**config.mk**
```make
export PLATFORM = ihp-sg13g2
export DESIGN_NAME = opti_input_feeder
export DESIGN_NICKNAME = d
export VERILOG_FILES = /design/src/rtl/opti_input_feeder.sv
export SDC_FILE = /design/constraint.sdc
export NUM_CORES = 1
export LEC_CHECK = 0
export CORE_UTILIZATION = 45
export CTS_BUF_LIST = sg13g2_buf_2 sg13g2_buf_4 sg13g2_buf_8
export DETAILED_ROUTE_END_ITERATION = 16
export DONT_BUFFER_PORTS = 1
export SYNTH_ARGS = -nofsm -noshare
export SYNTH_HDL_FRONTEND = slang
export SYNTH_SLANG_ARGS = --single-unit
```
**constraint.sdc**
```tcl
create_clock -name clk -period 3.03 [get_ports clk]
set_clock_uncertainty 0.05 [all_clocks]
set_input_delay 0.1515 -clock clk [delete_from_list [all_inputs] [get_ports clk]]
set_output_delay 0.1515 -clock clk [all_outputs]
set_load 0.02 [all_outputs]
```
**src/rtl/opti_input_feeder.sv**
```systemverilog
`default_nettype none
// ============================================================================
//  Module   : opti_input_feeder
//  Brief    : Input-side sequencer for the IIR SOS cascade. Reads the sample
//             buffer from address 0 upward, presents each sample with a
//             valid/ready handshake at a minimum spacing, then appends
//             FLUSH_LEN zero samples so the output side can settle.
//  Revision : 1.0  initial release
// ============================================================================
module opti_input_feeder #(
  parameter int NUM_SAMPLES = 2048,
  parameter int FLUSH_LEN   = 237,
  parameter int SPACING     = 4,
  parameter int AW          = 11,
  parameter int DW          = 16
) (
  input  logic          clk,
  input  logic          rst_n,
  input  logic          start,
  output logic          rom_en,
  output logic [AW-1:0] rom_addr,
  input  logic [DW-1:0] rom_data,
  input  logic          sos_in_ready,
  output logic          sos_in_valid,
  output logic [DW-1:0] sos_in_data,
  output logic          busy,
  output logic          feed_done
);

  localparam int              c_total     = NUM_SAMPLES + FLUSH_LEN;
  localparam int              c_cnt_w     = $clog2(c_total + 1);
  localparam logic [c_cnt_w-1:0] c_num    = c_cnt_w'(NUM_SAMPLES);
  localparam logic [c_cnt_w-1:0] c_last   = c_cnt_w'(c_total - 1);
  localparam logic [AW-1:0]   c_last_addr = AW'(NUM_SAMPLES - 1);
  // READ + LOAD + SEND already account for three cycles of the spacing;
  // the gap counter covers the remainder and counts down to zero.
  localparam bit              c_use_gap   = (SPACING > 3);
  localparam logic [7:0]      c_gap_load  = 8'((SPACING > 3) ? (SPACING - 4) : 0);

  typedef enum logic [2:0] {
    S_IDLE = 3'd0,
    S_READ = 3'd1,
    S_LOAD = 3'd2,
    S_SEND = 3'd3,
    S_GAP  = 3'd4,
    S_DONE = 3'd5
  } state_t;

  state_t               r_state;
  state_t               w_next;
  logic [c_cnt_w-1:0]   r_sample_cnt;
  logic [7:0]           r_gap_cnt;
  logic                 w_buffer_phase;
  logic                 w_start_ok;
  logic                 w_xfer;
  logic                 w_last_xfer;
  logic                 w_addr_step;

  assign w_buffer_phase = (r_sample_cnt < c_num);
  assign w_start_ok     = start && ((r_state == S_IDLE) || (r_state == S_DONE));
  assign w_xfer         = (r_state == S_SEND) && sos_in_valid && sos_in_ready;
  assign w_last_xfer    = w_xfer && (r_sample_cnt == c_last);
  // The address saturates at the last buffer entry so it never wraps.
  assign w_addr_step    = w_xfer && w_buffer_phase && (rom_addr != c_last_addr);

  // Buffer read is issued only in READ and only while buffer samples remain.
  assign rom_en = (r_state == S_READ) && w_buffer_phase;

  // State register.
  always_ff @(posedge clk or negedge rst_n) begin
    if (!rst_n) begin
      r_state <= S_IDLE;
    end else begin
      r_state <= w_next;
    end
  end

  // Next-state decode.
  always_comb begin
    w_next = r_state;
    case (r_state)
      S_IDLE, S_DONE: begin
        if (start) w_next = S_READ;
      end
      S_READ: w_next = S_LOAD;
      S_LOAD: w_next = S_SEND;
      S_SEND: begin
        if (w_xfer) begin
          if (w_last_xfer)    w_next = S_DONE;
          else if (c_use_gap) w_next = S_GAP;
          else                w_next = S_READ;
        end
      end
      S_GAP: begin
        if (r_gap_cnt == 8'd0) w_next = S_READ;
      end
      default: w_next = S_IDLE;
    endcase
  end

  // Datapath: address, counters, handshake and status registers.
  always_ff @(posedge clk or negedge rst_n) begin
    if (!rst_n) begin
      rom_addr     <= '0;
      r_sample_cnt <= '0;
      r_gap_cnt    <= '0;
      sos_in_valid <= 1'b0;
      sos_in_data  <= '0;
      busy         <= 1'b0;
      feed_done    <= 1'b0;
    end else begin
      if (w_start_ok) begin
        rom_addr     <= '0;
        r_sample_cnt <= '0;
        r_gap_cnt    <= '0;
        sos_in_valid <= 1'b0;
        busy         <= 1'b1;
        feed_done    <= 1'b0;
      end

      if (r_state == S_LOAD) begin
        sos_in_data  <= w_buffer_phase ? rom_data : '0;
        sos_in_valid <= 1'b1;
      end

      if (w_xfer) begin
        sos_in_valid <= 1'b0;
        r_sample_cnt <= r_sample_cnt + c_cnt_w'(1);
        r_gap_cnt    <= c_gap_load;
        if (w_addr_step) rom_addr <= rom_addr + AW'(1);
        if (w_last_xfer) begin
          busy      <= 1'b0;
          feed_done <= 1'b1;
        end
      end

      if ((r_state == S_GAP) && (r_gap_cnt != 8'd0)) begin
        r_gap_cnt <= r_gap_cnt - 8'd1;
      end
    end
  end

endmodule
`default_nettype wire
```
==> run metrics, run 1 <==
Pleak 340.6 nW; Syn Inst Count around 270; Synth area leaders dfrbpq_1 (54%), mux2_1 (7.6%), o21ai_1 (5.1%), nand3_1 (3.8%), nand2_1 (3.6%); CORE AREA 10100 um2; synthesis-to-layout area growth 4.082%; area of the mapped netlist 4801 um2; Final #Nets slightly above 300; Setup violations, final 0; #FFs+latches synth 53; largest net degree at the start of global routing around 50; global-route wire length before repair between 10000 and 15000 um; Via-to-Cell Ratio about 6.7; Top cell by count, worst path buf_1; latest clock arrival within the worst-skew pair 0.24 ns; cell accounting for the most synthesized area dfrbpq_1; root buffer cell buf_4; Diodes inserted 0; critical-path maximum fanout 8; Hold WS 0.04247 ns; CP cell instances and3_2 > nand2_1 > buf_1 > and2_1 > buf_1 > buf_1 > o21ai_1 > o21ai_1; width of the die 138.3 um; DR vias 1909; CTS HTree Levels 3; chip height 138.3 um; CTS clk-pin slew, worst paths 0.05 ns; initial antenna violation count 0; Max Buffers Root-to-Sink 2; Max IR drop VDD about 4 mV; worst slew pin tran 0.5192 ns; GRT Total Usage 5.779%; Pwr per Cell Area 409.4 nW/um2; WP data arrival 1.66 ns; cell depth of the worst flop-to-flop path 8; Routed Wire Length ~7800 um; DRT Pass-1 Iters 5; commonest non-fill, non-tap cell in the layout dfrbpq_1; setup bufs post-CTS 0; IO Count 51; Crit path required time 3.10 ns; commonest non-fill, non-tap cells in the layout dfrbpq_1 (53), o21ai_1 (27), nand2_1 (24), nand3_1 (20), mux2_1 (20); setup TNS 0 ns; post-synth top area share about 54%; ratio of cells with drive above 1 in the final layout 4.878%; outcome finished with violations; maximum operating frequency ~630 MHz; RSZ-0062 raised after global routing no; final worst path period share 52.31%; CP Launch Type flop; FILL cells just under 600; vias in the first global route between 1500 and 2000; Hold Path Class input pin to flop; max-fanout violation count 1; Slowest Stage Delay on Critical Path 0.30 ns; fin crit period 1.585 ns; max_cap viols 0; Detailed Route Iter0 Violations 94; Worst slew margin 79.29%; die area 19120 um2; CTS Sinks 53; Final HPWL DP 5604 um; routability cong. 0.4956; CP Class flop to flop; Worst path slowest cell dfrbpq_1; # Taps 0; wire per inst 27.32 um; post-synthesis sequential area ratio 54.08%; TritonCTS Buffers 9; yosys warns 1; Metal4 routed wirelength 130 um; grt ovf 0; syn_nets 293; Power Total 0.002046 W; Rows 26; unique cell type count in the Yosys netlist 31; Max Slew Vio Count 0; WL Metal2 between 4000 and 5000 um; violations in the final reports fanout limit; IO Port Bufs 0; Syn Area/Cell 17.59 um2; Metal3 WL 3591 um; CP endpoint kind flop; flop2flop setup slack 1.45 ns; final hold viol count 0; Starting Density 47.56%; hold path cells 3; CTS tree done; fin util 49.50%; detailed-route DRC error count 0; Antenna Nets Post-Route 0
cells by family after synthesis:
group / count (synthesis) / share of synthesized area, %
AND/OR/NAND/NOR: 122 / 23.62
AO/OA/AOI/OAI: 50 / 9.712
multiplexers: 20 / 7.559
flip-flops: 53 / 54.08
buffers and inverters: 24 / 3.817
XOR/XNOR: 4 / 1.209
repair_timing:
action / 4_1_cts / 5_1_grt
hold endpoints to repair: 2 / 41
gates resized for setup: 0 / 0
hold buffers: 2 / 2
power by group:
part / switching [W] / internal, W
logic: 0.000203 / 0.000201
clock network: 0.000145 / 0.000112
registers: 0.000180 / 0.00120
flip-flops by register name, summed over array words and instances, names as in the netlist:
register and flops:
r_sample_cnt 12, sos_in_valid 1, busy 1, feed_done 1
r_gap_cnt 8, rom_addr 11, r_state 3, sos_in_data 16
final timing paths:
path	from	end
hold reg to reg	r_sample_cnt[3]	r_sample_cnt[3]
setup / recovery	sos_in_valid	r_sample_cnt[8]
min in group asynchronous	rst_n	sos_in_valid
max in group asynchronous	rst_n	r_state[0]
setup reg to reg	sos_in_valid	r_sample_cnt[8]
hold / removal	start	r_state[2]
critical path: cells and delay by family, from the launching register on:
| family | cells | cell delay (ns) |
|---|---|---|
| buffers and inverters | 3 | 0.45 |
| AND/OR/NAND/NOR | 3 | 0.50 |
| AO/OA/AOI/OAI | 2 | 0.18 |
| flip-flops | 1 | 0.30 |
cells in the mapped netlist (all sizes together):
cell / count
and4: 6
nand3: 20
nand2b: 4
a21oi: 19
mux2: 20
and2: 6
inv: 12
nand3b: 1
nor3: 6
nand4: 9
xor2: 1
o21ai: 27
nor4: 4
dfrbpq: 53
or2: 4
or3: 1
a21o: 3
and3: 2
nor2b: 17
buf: 12
nor2: 16
or4: 2
a22oi: 1
nand2: 24
xnor2: 3
metal layers:
| metal | part of all wire, % | vias up | track usage, % |
|---|---|---|---|
| Metal5 | 0 | - | 0 |
| Metal1 | - | 1019 | - |
| Metal4 | 1.7 | 0 | 0 |
| Metal2 | 53 | 859 | 14.76 |
| Metal3 | 46 | 31 | 9.069 |
layout make-up:
type	instances	area, um2	area share [%]
Multi-Input combinational cell	196	2021	40.45
Clock inverter	3	16.33	0.3268
Clock buffer	9	130.6	2.614
Inverter	12	65.32	1.307
Timing Repair Buffer	14	166.9	3.341
Sequential cell	53	2596	51.96
per-stage QoR:
step,instance area (um2),setup WS [ns],instances
2_1_floorplan,4801,1.923,273
3_3_place_gp,4756,1.488,271
3_5_place_dp,4756,1.438,271
4_1_cts,4935,1.433,285
5_1_grt,4997,1.322,287
6_report,4997,1.445,287
No activity file was read; power rests on OpenSTA's default activity.
==> run 2: changes to the inputs <==
==> constraint.sdc (replaced) <==
create_clock -name clk -period 1.3 [get_ports clk]
set_clock_uncertainty 0.05 [all_clocks]
set_input_delay 0.065 -clock clk [delete_from_list [all_inputs] [get_ports clk]]
set_output_delay 0.065 -clock clk [all_outputs]
set_load 0.02 [all_outputs]
==> run 2 against run 1 <==
Net effect:
- the flow still finishes with violations (fanout limit)
- worst setup slack got worse by 1.4 ns
- clock-buffer cell count stayed put
- register-to-register slack got worse by 1.4 ns
- first-iteration DRC count is 16% higher
- routed wire length up 7.9%
- utilization grew 4.3 points
- power is 140% higher
- clock power grew 140%
- sequential power is 130% higher
- critical endpoint is now rom_addr[6]
- largest cell class unchanged
==> run metrics, run 2 (synthesized netlist as in run 1, its figures left out) <==
Via-to-Cell Ratio 6.366 (-4.3%); routability cong. 0.5030 (+1.5%); CTS tree done; commonest non-fill, non-tap cells in the layout dfrbpq_1 (53), buf_1 (30), o21ai_1 (27), nand2_1 (24); CP Class flop to flop; Slowest Stage Delay on Critical Path 0.24 ns (-0.06 ns); critical path depth 5 (-3); Detailed Route Iter0 Violations 109 (+16%); Final #Nets 344 (+12%); Pwr per Cell Area 906.0 nW/um2 (+120%); Diodes inserted 0 (unchanged); Max Slew Vio Count 0 (unchanged); root buffer cell buf_4; PnR worst setup slack 0.08397 ns (-1.361 ns); violations in the final reports fanout limit; initial antenna violation count 0 (unchanged); Worst path slowest cell dfrbpq_1; max-fanout violation count 1 (unchanged); Antenna Nets Post-Route 0 (unchanged); Most flops, register sos_in_data; FILL cells 535 (-7.9%); IO Port Bufs 0 (unchanged); width of the die 138.3 um (unchanged); wire per inst 26.04 um (-4.7%); outcome finished with violations; cell depth of the worst flop-to-flop path 5 (-3); CP endpoint kind flop; CTS Sinks 53 (unchanged); critical-path maximum fanout 6 (-2); fin crit period 1.216 ns (-0.3689 ns); Rows 26 (unchanged); area of the multi-input gates 2021 um2 (unchanged); CP bufs+invs 1 (-2); Crit path required time 1.37 ns (-1.73 ns); Setup violations, final 0 (unchanged); GRT Total Usage 6.167% (+0.39 points); CTS HTree Levels 3 (unchanged); DP Area 4926 um2 (+3.6%); max_cap viols 0 (unchanged); largest net degree at the start of global routing 54 (+5.9%); Max IR drop VDD 10.84 mV (+170%); CORE AREA 10100 um2 (unchanged); commonest non-fill, non-tap cell in the layout dfrbpq_1; Pleak 325.8 nW (-4.4%); die area 19120 um2 (unchanged); ratio of cells with drive above 1 in the final layout 5.231% (+0.35 points); Final HPWL DP 5932 um (+5.8%); Largest regs sos_in_data x16, r_sample_cnt x12, rom_addr x11; global-route wire length before repair 13430 um (+8.8%); register area 2596 um2 (unchanged); final hold viol count 0 (unchanged); Max Buffers Root-to-Sink 2 (unchanged); DR vias 2069 (+8.4%); CTS clk-pin slew, worst paths 0.05 ns (about the same); max reg flops 16 (unchanged); synthesis-to-layout area growth 13.08%; IO Count 51 (unchanged); chip height 138.3 um (unchanged); DRT Pass-1 Iters 4 (-1); hold path cells 2 (-1); Worst slew margin 89.54% (+10 points); latest clock arrival within the worst-skew pair 0.23 ns (about the same); final design area excluding fillers 5429 um2 (+8.6%); grt ovf 0 (unchanged); CP cell instances nand3_1 > nor4_2 > nand4_1 > mux2_1 > inv_1; final worst path period share 93.54% (+41 points); detailed-route DRC error count 0 (unchanged); Hold Path Class input pin to flop; maximum operating frequency 822.3 MHz (+30%); worst slew pin tran 0.2624 ns (-0.2568 ns); pre-CTS setup slack 0.1112 ns (-1.326 ns); CP Launch Type flop; # Taps 0 (unchanged); Hold WS 0.01181 ns (-0.03066 ns); Starting Density 47.56% (unchanged); kind of cell adding the most delay to the critical path simple AND/OR/NAND/NOR gates; Routed Wire Length 8462 um (+7.9%); vias in the first global route 2073 (+7.7%); WP data arrival 1.29 ns (-0.37 ns); TritonCTS Buffers 9 (unchanged)
-- run 2: cell count changes in the layout (fill, tap and decap cells not counted), sizes merged --
cell | before | now
buf | 20 | 43
dlygate4sd3 | 3 | 18
-- run 2: metrics by stage --
step | util [%] | TNS, ns | instances | total power, W
6_report | 53.77 | 0 | 325 | 0.004918
3_3_place_gp | 48.80 | 0 | 292 | 0.004266
5_1_grt | 53.77 | -0.02144 | 325 | 0.005172
2_1_floorplan | - | 0 | 273 | 0.003986
4_1_cts | 53.00 | 0 | 321 | 0.004929
3_5_place_dp | 48.80 | 0 | 292 | 0.004288
-- run 2: worst paths after layout --
| check | from | end | slack (ns) |
|---|---|---|---|
| max reg2reg | r_state[0] | rom_addr[6] | 0.08 |
| max in group asynchronous | rst_n | sos_in_data[5] | 0.70 |
| max | r_state[0] | rom_addr[6] | 0.08 |
| min reg2reg | r_state[1] | r_state[1] | 0.26 |
| min in group asynchronous | rst_n | r_gap_cnt[0] | 0.47 |
| min | sos_in_ready | r_state[1] | 0.01 |
-- run 2: metal layers --
metal,wire [um],up-vias,GRT usage [%]
Metal5,0,-,0
Metal2,4651,939,16.46
Metal4,147,0,0
Metal1,-,1101,-
Metal3,3663,29,9.142
-- run 2: power breakdown --
group	internal, W	switching, W	total (W)
sequential	0.00280	0.000366	0.00317
clock	0.000262	0.000345	0.000607
combinational	0.000571	0.000569	0.00114
-- run 2: worst register-to-register path, stage delays in order, from the launching register on --
cell and delay, ns:
dfrbpq_1 0.24, nand3_1 0.19, nor4_2 0.24, nand4_1 0.19
mux2_1 0.17, inv_1 0.03
-- run 2: timing repair --
item                                   CTS  global route
resized for setup                        0             0
setup buffers                            0             2
endpoints found under the hold margin   71            53
hold buffers                            17             2
setup endpoints to repair                0             2
-- run 2: cell type report --
class	instances	share of cell area (%)
multi-input combinational	196	37.23
clock inverter	3	0.3008
inverter	12	1.203
sequential	53	47.83
timing repair buffer	52	11.03
clock buffer	9	2.406
==> run 3: changes to the inputs <==
==> constraint.sdc (replaced) <==
create_clock -name clk -period 1.5 [get_ports clk]
set_clock_uncertainty 0.05 [all_clocks]
set_input_delay 0.075 -clock clk [delete_from_list [all_inputs] [get_ports clk]]
set_output_delay 0.075 -clock clk [all_outputs]
set_load 0.02 [all_outputs]
==> run 3 against run 2 <==
Net effect:
- the flow still finishes with violations (fanout limit)
- clock power decreased by 16%
- first-iteration DRC count increased by 39%
- flip-flop and latch count unchanged
- via count decreased by 1.7%
- design area decreased by 2.9%
- sequential power decreased by 12%
- die area unchanged
- utilization decreased by 1.5 points
- critical endpoint is now r_state[0]
==> run metrics, run 3 (synthesized netlist as in run 1, its figures left out) <==
TritonCTS Buffers 9 (unchanged); Pleak 329.0 nW (+1.0%); Final #Nets 324 (-5.8%); final hold viol count 0 (unchanged); Max Buffers Root-to-Sink 2 (unchanged); largest net degree at the start of global routing 54 (unchanged); vias in the first global route 2076 (+0.14%); commonest non-fill, non-tap cell in the layout dfrbpq_1; CP cell instances and3_2 > nand2_1 > nor2_1 > nand4_1 > a22oi_1; root buffer cell buf_4; wire per inst 26.43 um (+1.5%); pre-CTS setup slack 0.2201 ns (+0.1090 ns); RSZ-0062 raised after global routing no; Max Slew Vio Count 0 (unchanged); Comb power frac 21.2% (-2.0 points); initial antenna violation count 0 (unchanged); WP data arrival 1.31 ns (+0.02 ns); # Taps 0 (unchanged); Detailed Route Iter0 Violations 151 (+39%); Hold WS 0.02165 ns (+0.009844 ns); maximum operating frequency 789.3 MHz (-4.0%); die area 19120 um2 (unchanged); PnR worst setup slack 0.2330 ns (+0.1490 ns); Metal3 WL 3632 um (-0.85%); CTS Sinks 53 (unchanged); Largest regs sos_in_data x16, r_sample_cnt x12, rom_addr x11; Metal4 routed wirelength 62 um (-58%); WL Metal2 4367 um (-6.1%); worst slew pin tran 0.4389 ns (+0.1765 ns); width of the die 138.3 um (unchanged); CTS clk-pin slew, worst paths 0.05 ns (about the same); Antenna Nets Post-Route 0 (unchanged); sequential share of power 66.6% (+2.1 points); Setup violations, final 0 (unchanged); Worst slew margin 82.50% (-7.0 points); Pint 0.003103 W (-15%); Diodes inserted 0 (unchanged); setup TNS 0 ns (unchanged); Via-to-Cell Ratio 6.666 (+4.7%); fin crit period 1.267 ns (+0.05098 ns); violations in the final reports fanout limit; Hold Path Class input pin to flop; Clk pwr share 12.2% (-0.2 points); CTS HTree Levels 3 (unchanged); final worst path period share 84.47% (-9.1 points); IO Count 51 (unchanged); DRT Pass-1 Iters 6 (+2); IO Port Bufs 0 (unchanged); CORE AREA 10100 um2 (unchanged); Pwr per Cell Area 794.3 nW/um2 (-12%); max_cap viols 0 (unchanged); kind of cell adding the most delay to the critical path simple AND/OR/NAND/NOR gates; setup bufs post-CTS 0 (unchanged); Starting Density 47.56% (unchanged); Routed Wire Length 8061 um (-4.7%); ratio of cells with drive above 1 in the final layout 5.246% (+0.015 points); CP endpoint kind flop; synthesis-to-layout area growth 9.826%; detailed-route DRC error count 0 (unchanged); Power Total 0.004188 W (-15%); routability cong. 0.4965 (-1.3%); CP Launch Type flop; total net switching power 0.001085 W (-15%); max-fanout violation count 1 (unchanged); GRT Total Usage 6.057% (-0.11 points); CP bufs+invs 0 (-1); Most flops, register sos_in_data; commonest non-fill, non-tap cells in the layout dfrbpq_1 (53), o21ai_1 (27), nand2_1 (24), nand3_1 (20), mux2_1 (20); Crit path required time 1.55 ns (+0.18 ns); global-route wire length before repair 13250 um (-1.3%); max reg flops 16 (unchanged); Max IR drop VDD 7.302 mV (-33%); outcome finished with violations; sw frac 25.90% (-0.13 points); CTS tree done; grt ovf 0 (unchanged); FILL cells 568 (+6.2%); CP Class flop to flop; Slowest Stage Delay on Critical Path 0.28 ns (+0.04 ns); DR vias 2033 (-1.7%); chip height 138.3 um (unchanged); Rows 26 (unchanged); latest clock arrival within the worst-skew pair 0.23 ns (about the same); Final HPWL DP 5831 um (-1.7%); Worst path slowest cell dfrbpq_1; critical-path maximum fanout 8 (+2)
run 3: changes by cell type in the layout (fill, tap and decap cells not counted), sizes merged:
cell and change:
buf -20
run 3: layout make-up:
class / count / area, um2 / area share [%]
multi-input cells: 196 / 2021 / 38.33
inverters: 12 / 65.32 / 1.239
repair buffers: 32 / 442.7 / 8.396
flip-flops and latches: 53 / 2596 / 49.24
clock inverters: 3 / 16.33 / 0.3097
clock buffers: 9 / 130.6 / 2.478
run 3: path summary, 6_finish.rpt:
check	from	end	slack (ns)	depth (start not counted)
worst max register to register	r_state[0]	r_state[0]	0.23	5
worst max-delay path	r_state[0]	r_state[0]	0.23	5
max in group asynchronous	rst_n	sos_in_data[13]	0.89	2
min in group asynchronous	rst_n	sos_in_data[14]	0.47	2
worst min-delay path	sos_in_ready	r_state[1]	0.02	2
worst min register to register	r_sample_cnt[3]	r_sample_cnt[3]	0.26	1
run 3: stage by stage:
step | cell area [um2] | std cells | util, %
after detailed placement | 4786 | 274 | 47.41
after floorplan | 4801 | 273 | -
after global routing | 5273 | 305 | 52.23
after CTS | 5211 | 303 | 51.62
final | 5273 | 305 | 52.23
after global placement | 4786 | 274 | 47.41
run 3: power groups by stage:
stage | clock [W] | sequential [W] | combinational [W]
after detailed placement | 0 | 0.00283 | 0.000831
after CTS | 0.000535 | 0.00280 | 0.000863
after floorplan | 0 | 0.00274 | 0.000710
after global placement | 0 | 0.00282 | 0.000815
after global routing | 0.000584 | 0.00284 | 0.000987
final | 0.000509 | 0.00279 | 0.000889
run 3: what timing repair did:
| action | CTS | global route |
|---|---|---|
| hold buffers | 17 | 2 |
| gates resized for setup | 0 | 0 |
| hold endpoints to repair | 71 | 53 |
run 3: metal layers:
metal   up-vias  global-route usage [%]  part of all wire (%)
Metal1     1062                       -                     -
Metal2      949                   15.61                    54
Metal3       22                   9.398                    45
Metal4        0                       0                  0.77
Metal5        -                       0                     0
